<file path="src/rtl/launch_sequencer_pkg.sv">
// Shared state codes, default servo positions and the aim-angle clamp used by
// the main launch path and the maintenance path.
package launch_sequencer_pkg;

  typedef enum logic [2:0] {
    IDLE    = 3'd0,
    AIM     = 3'd1,
    FIRE    = 3'd2,
    RETRACT = 3'd3,
    DONE    = 3'd4
  } state_t;

  localparam logic [7:0] HOME_ANGLE = 8'd90;
  localparam logic [7:0] FIRE_POS   = 8'd200;
  localparam logic [7:0] REST_POS   = 8'd0;

  function automatic logic [7:0] clamp_angle(input logic [7:0] angle,
                                             input logic [7:0] max_angle);
    return (angle > max_angle) ? max_angle : angle;
  endfunction

endpackage

</file>
<file path="src/rtl/launch_sequencer_phase_timer.sv">
// Loadable down-counter; expire is high during the last cycle of a loaded period.
// Latency: a load of N gives expire in the Nth cycle after the load edge; no backpressure.
module launch_sequencer_phase_timer #(
  parameter int CNT_W = 27
) (
  input  logic             clk,
  input  logic             rst,
  input  logic             load,
  input  logic [CNT_W-1:0] load_val,
  output logic             expire
);

  localparam logic [CNT_W-1:0] ONE = {{(CNT_W-1){1'b0}}, 1'b1};

  logic [CNT_W-1:0] count;

  always_ff @(posedge clk) begin
    if (rst) begin
      count <= '0;
    end else if (load) begin
      count <= load_val;
    end else if (count != '0) begin
      count <= count - ONE;
    end
  end

  // Parked at zero once a period ends, so expire cannot re-fire until the next load.
  assign expire = (count == ONE);

endmodule

</file>
<file path="src/rtl/launch_sequencer.sv">
// Sequences turntable aim, launcher fire and retract for one command at a time.
// Latency: AIM+FIRE+RETRACT cycles from accept to the done pulse; cmd_ready low while busy, no queueing.
module launch_sequencer #(
  parameter int         AIM_CYCLES     = 50000000,
  parameter int         FIRE_CYCLES    = 25000000,
  parameter int         RETRACT_CYCLES = 25000000,
  parameter int         MAX_ANGLE      = 180,
  parameter logic [7:0] HOME_ANGLE     = launch_sequencer_pkg::HOME_ANGLE,
  parameter logic [7:0] FIRE_POS       = launch_sequencer_pkg::FIRE_POS,
  parameter logic [7:0] REST_POS       = launch_sequencer_pkg::REST_POS,
  parameter int         CNT_W          = 27
) (
  input  logic       clk,
  input  logic       rst,
  input  logic       cmd_valid,
  input  logic [7:0] cmd_angle,
  output logic       cmd_ready,
  input  logic       abort,
  output logic       turntable_en,
  output logic [7:0] turntable_pos,
  output logic       launcher_en,
  output logic [7:0] launcher_pos,
  output logic       busy,
  output logic       done,
  output logic       aborted,
  output logic [7:0] launch_count
);

  import launch_sequencer_pkg::*;

  localparam logic [CNT_W-1:0] AIM_LD     = CNT_W'(AIM_CYCLES);
  localparam logic [CNT_W-1:0] FIRE_LD    = CNT_W'(FIRE_CYCLES);
  localparam logic [CNT_W-1:0] RETRACT_LD = CNT_W'(RETRACT_CYCLES);
  localparam logic [7:0]       MAX_A      = 8'(MAX_ANGLE);

  state_t           state, state_nx;
  logic             tmr_load;
  logic [CNT_W-1:0] tmr_val;
  logic             tmr_expire;
  logic             abort_retract, abort_retract_nx;
  logic             turntable_en_nx, launcher_en_nx, done_nx, aborted_nx;
  logic [7:0]       turntable_pos_nx, launcher_pos_nx, launch_count_nx;

  launch_sequencer_phase_timer #(.CNT_W(CNT_W)) u_timer (
    .clk      (clk),
    .rst      (rst),
    .load     (tmr_load),
    .load_val (tmr_val),
    .expire   (tmr_expire)
  );

  assign cmd_ready = (state == IDLE) & ~abort;
  assign busy      = (state != IDLE);

  always_ff @(posedge clk) begin
    if (rst) begin
      state         <= IDLE;
      abort_retract <= 1'b0;
      turntable_en  <= 1'b0;
      launcher_en   <= 1'b0;
      turntable_pos <= HOME_ANGLE;
      launcher_pos  <= REST_POS;
      done          <= 1'b0;
      aborted       <= 1'b0;
      launch_count  <= 8'd0;
    end else begin
      state         <= state_nx;
      abort_retract <= abort_retract_nx;
      turntable_en  <= turntable_en_nx;
      launcher_en   <= launcher_en_nx;
      turntable_pos <= turntable_pos_nx;
      launcher_pos  <= launcher_pos_nx;
      done          <= done_nx;
      aborted       <= aborted_nx;
      launch_count  <= launch_count_nx;
    end
  end

  always_comb begin
    state_nx         = state;
    tmr_load         = 1'b0;
    tmr_val          = '0;
    abort_retract_nx = abort_retract;
    aborted_nx       = 1'b0;
    turntable_pos_nx = turntable_pos;

    case (state)
      IDLE: begin
        if (cmd_valid && cmd_ready) begin
          state_nx         = AIM;
          tmr_load         = 1'b1;
          tmr_val          = AIM_LD;
          turntable_pos_nx = clamp_angle(cmd_angle, MAX_A);
          abort_retract_nx = 1'b0;
        end
      end
      AIM: begin
        if (abort) begin
          state_nx   = IDLE;
          aborted_nx = 1'b1;
        end else if (tmr_expire) begin
          state_nx = FIRE;
          tmr_load = 1'b1;
          tmr_val  = FIRE_LD;
        end
      end
      FIRE: begin
        // An abort still retracts the launcher, but remembers to skip DONE.
        if (abort || tmr_expire) begin
          state_nx = RETRACT;
          tmr_load = 1'b1;
          tmr_val  = RETRACT_LD;
        end
        if (abort) begin
          aborted_nx       = 1'b1;
          abort_retract_nx = 1'b1;
        end
      end
      RETRACT: begin
        if (tmr_expire) begin
          state_nx         = abort_retract ? IDLE : DONE;
          abort_retract_nx = 1'b0;
        end
      end
      DONE:    state_nx = IDLE;
      default: state_nx = IDLE;
    endcase

    turntable_en_nx = (state_nx == AIM) || (state_nx == FIRE) || (state_nx == RETRACT);
    launcher_en_nx  = (state_nx == FIRE) || (state_nx == RETRACT);
    launcher_pos_nx = (state_nx == FIRE) ? FIRE_POS : REST_POS;
    done_nx         = (state_nx == DONE);
    launch_count_nx = (state_nx == DONE) ? launch_count + 8'd1 : launch_count;
  end

endmodule

</file>
<file path="config.mk">
export PLATFORM = asap7
export DESIGN_NAME = launch_sequencer
export DESIGN_NICKNAME = d
export VERILOG_FILES = /design/src/rtl/launch_sequencer_pkg.sv /design/src/rtl/launch_sequencer_phase_timer.sv /design/src/rtl/launch_sequencer.sv
export SDC_FILE = /design/constraint.sdc
export NUM_CORES = 1
export LEC_CHECK = 0
export ABC_AREA = 1
export BUFFER_PORTS_ARGS = -buffer_cell BUFx2_ASAP7_75t_R
export CAP_MARGIN = 20
export CORE_ASPECT_RATIO = 0.8
export CORE_MARGIN = 1.5
export CORE_UTILIZATION = 54
export CORNER = WC
export CTS_BUF_LIST = BUFx4_ASAP7_75t_R
export CTS_CLUSTER_SIZE = 40
export DETAILED_ROUTE_END_ITERATION = 8
export GPL_TIMING_DRIVEN = 1
export HOLD_SLACK_MARGIN = 6.0
export PLACE_DENSITY = 0.77
export SLEW_MARGIN = 20
export SYNTH_ARGS = -nofsm -noshare
export SYNTH_HDL_FRONTEND = slang
export SYNTH_SLANG_ARGS = --single-unit
</file>
<file path="constraint.sdc">
# times in ps, capacitances in fF
create_clock -name clk -period 450 [get_ports clk]
set_clock_uncertainty 10 [all_clocks]
set_input_delay 67.5 -clock clk [delete_from_list [all_inputs] [get_ports clk]]
set_output_delay 67.5 -clock clk [all_outputs]
set_load 1 [all_outputs]
</file>
### Word-level counts from Yosys, hierarchy flattened

Cells that the tools add are included.

* multiply operators: 0
* bitwise logic cells: 3
* order comparisons: 1
* reduce and logical (&&, ||, !) cells: 14
* eq/ne operators: 11
* shift operators: 0
* $add $sub $neg: 2
* muxes and demuxes: 26
* div/mod/pow operators: 0

Operator list (count)
* case mux 26 bit (3 select lines): 1
* 2-to-1 mux 25 bit: 3
* 2-to-1 mux 27 bit: 2
* equality test 27 x 1 -> 1 bit (second input constant): 1
* nonzero test 27 bit: 1
* subtractor 27 x 1 -> 27 bit (second input constant): 1
* 2-to-1 mux 26 bit: 1
* 2-to-1 mux 3 bit: 6
* 2-to-1 mux 8 bit: 2
* equality test 3 x 2 -> 1 bit (second input constant): 4
* case mux 3 bit (4 select lines): 1
* adder 8 x 1 -> 8 bit (second input constant): 1
* > comparator 8 bit (second input constant): 1
* 2-to-1 mux 1 bit: 8
* equality test 3 x 1 -> 1 bit (second input constant): 2
* case mux 1 bit (3 select lines): 2
* nonzero test 3 bit: 2
* logical OR 1 bit: 4
* != test 2 bit (second input constant): 2
* AND reduction 4 bit: 1
* OR reduction 2 bit: 2
* equality test 3 bit (second input constant): 1
* logical NOT 3 bit: 1
* != test 2 x 1 -> 1 bit (second input constant): 1
* 5 further kinds: 6

* word-level logic and storage cells: 67
* input bits: 12
* bits in read-only memories: 0
* bits in registers: 59
* latch bits: 0
* memories kept: 0
* bits in writable memories: 0
* output and inout bits: 30

### Logic depth before layout (Yosys ltp)

Gate-level depths: netlist (run 1).

* word-level depth: 8
* depth in mapped cells: 11
* gate-level depth less buffers: 11

### Cells and area by module

A second synthesis (run 1) with hierarchy kept.

* cell total of the unflattened synthesis: 416
* area total of the unflattened synthesis: 49.076 sq um

Modules (own cells, without submodules)
* launch_sequencer_phase_timer: cells each 256, area each 30.545 sq um, seq. area each 7.873 sq um, instances 1
* launch_sequencer: cells each 160, area each 18.531 sq um, seq. area each 6.707 sq um, instances 1

### Least setup slack after synthesis (run 1)

OpenSTA, ideal clock, no wires.

* path kind: reg2reg
* from: reg u_timer.count[4]
* to: reg u_timer.count[22]
* period minus slack after synthesis: 448.3 ps
* setup slack: 1.7 ps
* data required time: 410.1 ps
* path buffers: 0
* stages on the path, launching flop included: 10
* arrival: 408.4 ps
* setup time: 29.9 ps
* cell sequence: DFFHQNx1 NAND2x1 NOR2x1 NAND2x2 INVx2 NAND3x2 INVx2 NOR2x1 XOR2x2 AOI21x1

* longest elaborated chain between the ends: 5
* elaborated cells on any way between the ends: 15
* classes of those cells: 1 x add/sub; 1 x eq/ne; 10 x mux; 3 x reduce/logical

RTL lines
* from (decl): line launch_sequencer_phase_timer.sv:15 `logic [CNT_W-1:0] count;`
* from (signal assigned): line launch_sequencer_phase_timer.sv:21 `count <= load_val;`
* from (signal assigned): line launch_sequencer_phase_timer.sv:23 `count <= count - ONE;`
* parallel branches: the longest is 5 deep, another holds subtractor 27 x 1 -> 27 bit

Several ways; the timed one is not identified. The select of a mux whose other input is x is not followed.
A chain may end at the register's enable or synchronous reset.

### Worst setup path after layout (run 1)

* from: reg u_timer.count[1]
* to: reg u_timer.count[20]

Same word-level chain as after synthesis.

==> summary.md, run 1 <==
| Metric | Value |
|---|---|
| Switching Share | 0.374 |
| Bufs on Longest Clock Path | 2 |
| Post-synth top area cell | DFFHQNx1 |
| Clk Latency, worst-skew pair | between 80 and 90 ps |
| Comb power frac | 0.490 |
| Via Count | just over 3,000 |
| Setup TNS | 0 ps |
| Clock buffer count from CTS | 5 |
| CP startpoint | u_timer.count[1] |
| Reg2reg start | u_timer.count[1] |
| YS warnings | 1 |
| Global-route wire length before repair | 1310 um |
| Post-synthesis sequential area ratio | 0.335 |
| Post-detail-place hpwl | approximately 630 um |
| Worst endpoint required time | approximately 500 ps |
| Vias in the first global route | about 2,900 |
| Vias per inst | 6.10 |
| All-layer global routing usage | 0.0689 |
| Fmax | 2260 MHz |
| Pin count of the biggest net entering global routing | 23 |
| Post-DRT Antenna Nets | 0 |
| FFs w/ async S/R, synth | 0 |
| Syn avg cell area | about 0.12 um2 |
| Num Clock Sinks | 50 |
| Rel. slew slack | 0.399 |
| Period utilisation layout | 0.982 |
| RSZ-0062 raised after global routing | yes |
| Reg clk slew, reported paths | between 40 and 50 ps |
| Root Driver | BUFx4 |
| Critical path type | flop to flop |
| Row cnt | 29 |
| Setup violations, final | 0 |
| GP Congestion | 0.537 |
| NetSw | between 0.1 and 0.15 mW |
| Leakage | approximately 670 nW |
| Hold_sp | cmd_angle[6] |
| CTS tree | done |
| Main flop type after synthesis | DFFHQNx1 |
| Number of distinct library cells after synthesis | 33 |
| Worst-path fanout max | 6 |
| Final Core Density | 0.678 |
| P_int | 0.229 mW |
| Num ports | 42 |
| Share of layout cells above drive strength 1 | 0.419 |
| Final worst path period need | between 400 and 500 ps |
| Die X | ~13 um |
| Place WS | -15.2 ps |
| Clock share of power | 0.146 |
| Synth area leaders | DFFHQNx1 (33%), NOR2x1 (8.4%), NAND2x1 (7.0%) |
| Starting Density | 0.557 |
| Mapped cell area | around 44 um2 |
| Initial DRC count | 41 |
| Die H | approximately 11 um |
| Startpoint types | flop |
| Worst-Margin Slew | 192 ps |
| VDD IR max | around 3.6 mV |
| Antenna Cells | 0 |
| Sequential Power Share | 0.364 |
| # port buffers | 36 |
| H-tree Lvls | 2 |
| Critical path arrival | roughly 490 ps |
| Fin worst setup slack | between 8 and 9 ps |
| DR WL/cell | 1.58 um |
| Number of remaining DRC errors | 0 |
| Worst hold path class | primary input to flop |
| Routed WL | about 800 um |
| Yosys reg bits | 50 |
| Max-cap violations | 0 |
| Final Hold Viols | 0 |
| Gr ovfl total | 0 |
| DIE AREA | approximately 140 um2 |
| CP endpoint kind | flop |
| Core Footprint | slightly below 80 um2 |
| Cells after synthesis | 356 |
| PwrDens | between 6000 and 7000 nW/um2 |
| Post-synth top area share | 0.335 |
| Area Growth Syn to Fin | 21.6% |
| Status | complete, no violations |
| Max-slew violations | 0 |
| Layout Nets | 460 |
| DRT Pass-1 Iters | 2 |
-- metrics by stage --
step | instances | total power, mW | instance area (um2) | hold slack, ps
CTS | 494 | 0.353 | 51.2 | 8.33
floorplan | 360 | 0.268 | 43.8 | 69.5
detailed placement | 477 | 0.300 | 49.7 | 76.5
finish | 507 | 0.367 | 53.0 | 9.07
global placement | 477 | 0.298 | 49.7 | 74.8
global route | 507 | 0.380 | 53.0 | 6.32
-- metal layers --
layer / track usage / wire length (um) / vias up
M5: 0.0128 / 15 / 0
M7: 0 / 0 / -
M3: 0.128 / 358 / 140
M2: 0.174 / 349 / 1639
M1: - / - / 1288
M6: 0 / 0 / 0
M4: 0.0212 / 76 / 24
-- flip-flops by register name (all words and copies together) (netlist names) --
register	cells
launcher_pos	1
launcher_en	1
state	1
abort_retract	1
turntable_pos	8
aborted	1
turntable_en	1
u_timer.count	27
done	1
launch_count	8
-- cell usage in the layout, fill, tap and decap left out, types with 3 or more instances in the layout --
cell	netlist	layout
BUFx2	13	85
INVx1	53	51
DFFHQNx1	50	50
NOR2x1	42	38
NAND2x1	35	33
AOI21x1	23	23
AND2x2	18	18
OAI21x1	16	16
AO21x1	14	14
OA21x2	13	13
XOR2x2	11	11
NOR2x2	5	10
AND3x1	10	9
NAND2x2	7	9
XNOR2x2	8	8
AND4x1	7	7
INVx2	4	6
BUFx3	1	6
NAND3x1	6	5
TIELOx1	1	5
BUFx4	0	5
BUFx6f	2	5
OR3x1	3	3
-- area by class of cell --
class / instances / area (um2)
tie cells: 5 / 0.219
repair buffers: 96 / 7.45
clock buffers: 5 / 0.510
well taps: 58 / 1.69
flip-flops and latches: 50 / 14.6
fillers: 413 / 25.2
inverters: 58 / 2.65
clock inverters: 3 / 0.248
multi-input cells: 232 / 25.6
-- logic make-up (layout without fill, tap and decap cells) --
family                 after synthesis  after routing  share of synthesized area
AND/OR/NAND/NOR                    139            140                      0.317
buffers and inverters               74            162                     0.0907
AO/OA/AOI/OAI                       73             73                      0.187
flip-flops                          50             50                      0.335
XOR/XNOR                            19             19                     0.0699
other                                1              5                    0.00100
-- synthesized netlist by cell type, types with 3 or more instances --
cell       n
BUFx2     13
OAI21x1   16
INVx1     53
NAND2x2    7
OA21x2    13
NAND3x1    6
AO21x1    14
INVx2      4
AND2x2    18
DFFHQNx1  50
NAND2x1   35
AND4x1     7
NOR2x1    42
OR3x1      3
NOR2x2     5
XNOR2x2    8
XOR2x2    11
AOI21x1   23
AND3x1    10
-- path summary, 6_finish.rpt --
check,to,slack (ps),cells after the start
min,turntable_pos[6],9,2
min reg2reg,launch_count[1],75,1
max,u_timer.count[20],8,9
max reg2reg,u_timer.count[20],8,9
-- power groups by stage --
stage          logic [mW]  registers, mW  clock network (mW)
2_1_floorplan       0.127          0.141                   0
3_3_place_gp        0.160          0.139                   0
3_5_place_dp        0.161          0.139                   0
4_1_cts             0.165          0.134              0.0538
5_1_grt             0.188          0.135              0.0567
6_report            0.180          0.134              0.0535
-- worst max-delay path, stage by stage (launching register included) --
cell	delay (ps)
DFFHQNx1	104
NAND2x1	46
NOR2x2	31
NAND2x2	31
INVx2	21
NAND3x2	42
BUFx3	47
NAND3x1	20
XNOR2x2	43
AOI21x1	18
-- timing repair --
action,4_1_cts,5_1_grt
endpoints found under the setup margin,16,21
gates resized for setup,2,18
hold endpoints to repair,4,0
gates cloned,0,1
hold buffers,4,0
setup buffers,5,12
pin swaps,4,15
No activity file was read; power rests on OpenSTA's default activity.
==> run 2, diff against run 1 <==
- MAX_ROUTING_LAYER: default -> M5
==> run 2 against run 1 <==
  * Sequential power hardly changed
  * Clock power is 4.7% lower
  * Count of clock-buffer cells in the layout unchanged
  * Worst setup slack better by 1.2 ps
  * Flip-flop and latch count is the same
  * Utilization fell by 0.37 points
  * Maximum frequency is 0.27% higher
  * Design area fell by 0.55%
  * Total power decreased by 0.77%
  * Critical endpoint unchanged
  * Largest cell class unchanged
  * Highest routed layer unchanged
==> summary.md, run 2 (synthesis gave the netlist of run 1 again) <==
| Metric | Value |
|---|---|
| Clock buffer count from CTS | 5 |
| Commonest cells after routing, fill and taps aside | BUFx2 (85), INVx1 (51), DFFHQNx1 (50) |
| Period utilisation layout | 0.979 |
| Vias per inst | 6.11 |
| Bufs on Longest Clock Path | 2 |
| Largest Register | u_timer.count |
| VDD IR max | ~3.3 mV |
| DIE AREA | between 100 and 150 um2 |
| WHS | 10.9 ps |
| Place WS | -15.5 ps |
| Die X | ~13 um |
| Core Footprint | 78.2 um2 |
| Max-slew violations | 0 |
| Worst endpoint required time | approximately 500 ps |
| Fin worst setup slack | between 9 and 10 ps |
| Vias in the first global route | 2,913 |
| Final Hold Viols | 0 |
| Max-cap violations | 0 |
| # port buffers | 36 |
| Post-detail-place hpwl | between 600 and 700 um |
| DRT Pass-1 Iters | 4 |
| Number of remaining DRC errors | 0 |
| Initial DRC count | between 50 and 60 |
| Layout Nets | around 460 |
| Area Growth Syn to Fin | 20.9% |
| Non-Filler Instances | ~500 |
| Commonest non-fill, non-tap cell in the layout | BUFx2 |
| Fillers | between 400 and 500 |
| Setup violations, final | 0 |
| Die H | between 10 and 15 um |
| CTS tree | done |
| Antenna Cells | 0 |
| Post-DP Area | 49.7 um2 |
| Worst hold path class | primary input to flop |
| Worst-path fanout max | 6 |
| RSZ-0062 raised after global routing | yes |
| PwrDens | 6920 nW/um2 |
| Placed Cells | between 400 and 500 |
| Critical path type | flop to flop |
| Sequential Power Share | 0.367 |
| Final Core Density | 0.674 |
| Startpoint types | flop |
| P_int | between 0.2 and 0.25 mW |
| NetSw | about 0.14 mW |
| Setup TNS | 0 ps |
| Rel. slew slack | 0.395 |
| Top flop regs | u_timer.count: 27 flops, launch_count: 8 flops, turntable_pos: 8 flops |
| Row cnt | 29 |
| Num Clock Sinks | 50 |
| Switching Share | 0.371 |
| Routed WL | approximately 800 um |
| Fmax | approximately 2300 MHz |
| DR WL/cell | between 1.5 and 2 um |
| Share of layout cells above drive strength 1 | 0.414 |
| Post-DRT Antenna Nets | 0 |
| Leakage | around 660 nW |
| CP endpoint kind | flop |
| Root Driver | BUFx4 |
| Clock share of power | 0.140 |
| Starting Density | 0.557 |
| Via Count | slightly above 3,000 |
| Num ports | 42 |
| H-tree Lvls | 2 |
| Critical path arrival | around 490 ps |
| Global-route wire length before repair | between 1000 and 1500 um |
| Clk Latency, worst-skew pair | approximately 84 ps |
| GP Congestion | between 0.5 and 0.6 |
| Reg clk slew, reported paths | 44 ps |
| Final worst path period need | roughly 440 ps |
| Status | complete, no violations |
| Comb power frac | 0.493 |
| Worst-Margin Slew | between 150 and 200 ps |
| All-layer global routing usage | 0.0902 |
| Number of flip-flops in the largest register | 27 |
| Pin count of the biggest net entering global routing | 23 |
| Final instance area | 52.7 um2 |
| Total power | ~0.36 mW |
| Gr ovfl total | 0 |
==> run 2: worst paths after layout <==
| check | startpoint | slack (ps) | cells past startpoint | endpoint |
|---|---|---|---|---|
| max | u_timer.count[1] | 9 | 9 | u_timer.count[20] |
| min | cmd_angle[6] | 11 | 2 | turntable_pos[6] |
| max reg2reg | u_timer.count[1] | 9 | 9 | u_timer.count[20] |
| min reg2reg | launch_count[1] | 78 | 1 | launch_count[1] |
==> run 2: final cells by class <==
cell class	instances	area (um2)	share of cell area
multi-input combinational	232	25.6	0.485
clock inverter	3	0.190	0.00360
timing repair buffer	94	7.28	0.138
tie	5	0.219	0.00415
sequential	50	14.6	0.277
inverter	58	2.65	0.0503
clock buffer	5	0.510	0.00968
tap	58	1.69	0.0321
==> run 2: worst max-delay path, stage by stage (launching register included) <==
cell      delay, ps
DFFHQNx1        104
NAND2x1          45
NOR2x2           31
NAND2x2          31
INVx2            22
NAND3x2          43
BUFx3            47
NAND3x1          20
XNOR2x2          43
AOI21x1          18
==> run 2: power groups by stage <==
stage	sequential, mW	clock [mW]	combinational [mW]
after global placement	0.139	0	0.160
after CTS	0.134	0.0511	0.163
after floorplan	0.141	0	0.127
after detailed placement	0.139	0	0.161
after global routing	0.135	0.0548	0.188
final	0.134	0.0510	0.180
==> run 2: metal layers <==
layer	global-route usage	wire length (um)	share of wire
M2	0.173	363	0.45
M3	0.133	379	0.47
M4	0.0207	57	0.070
M5	0.0108	13	0.016
M6	-	0	0
M7	-	0	0
==> run 2: timing repair <==
item | 4_1_cts | 5_1_grt
hold buffers | 3 | 1
resized for setup | 2 | 17
setup buffers | 3 | 12
gates cloned | 0 | 1
hold endpoints to repair | 3 | 1
pin swaps | 2 | 16
setup endpoints to repair | 16 | 21
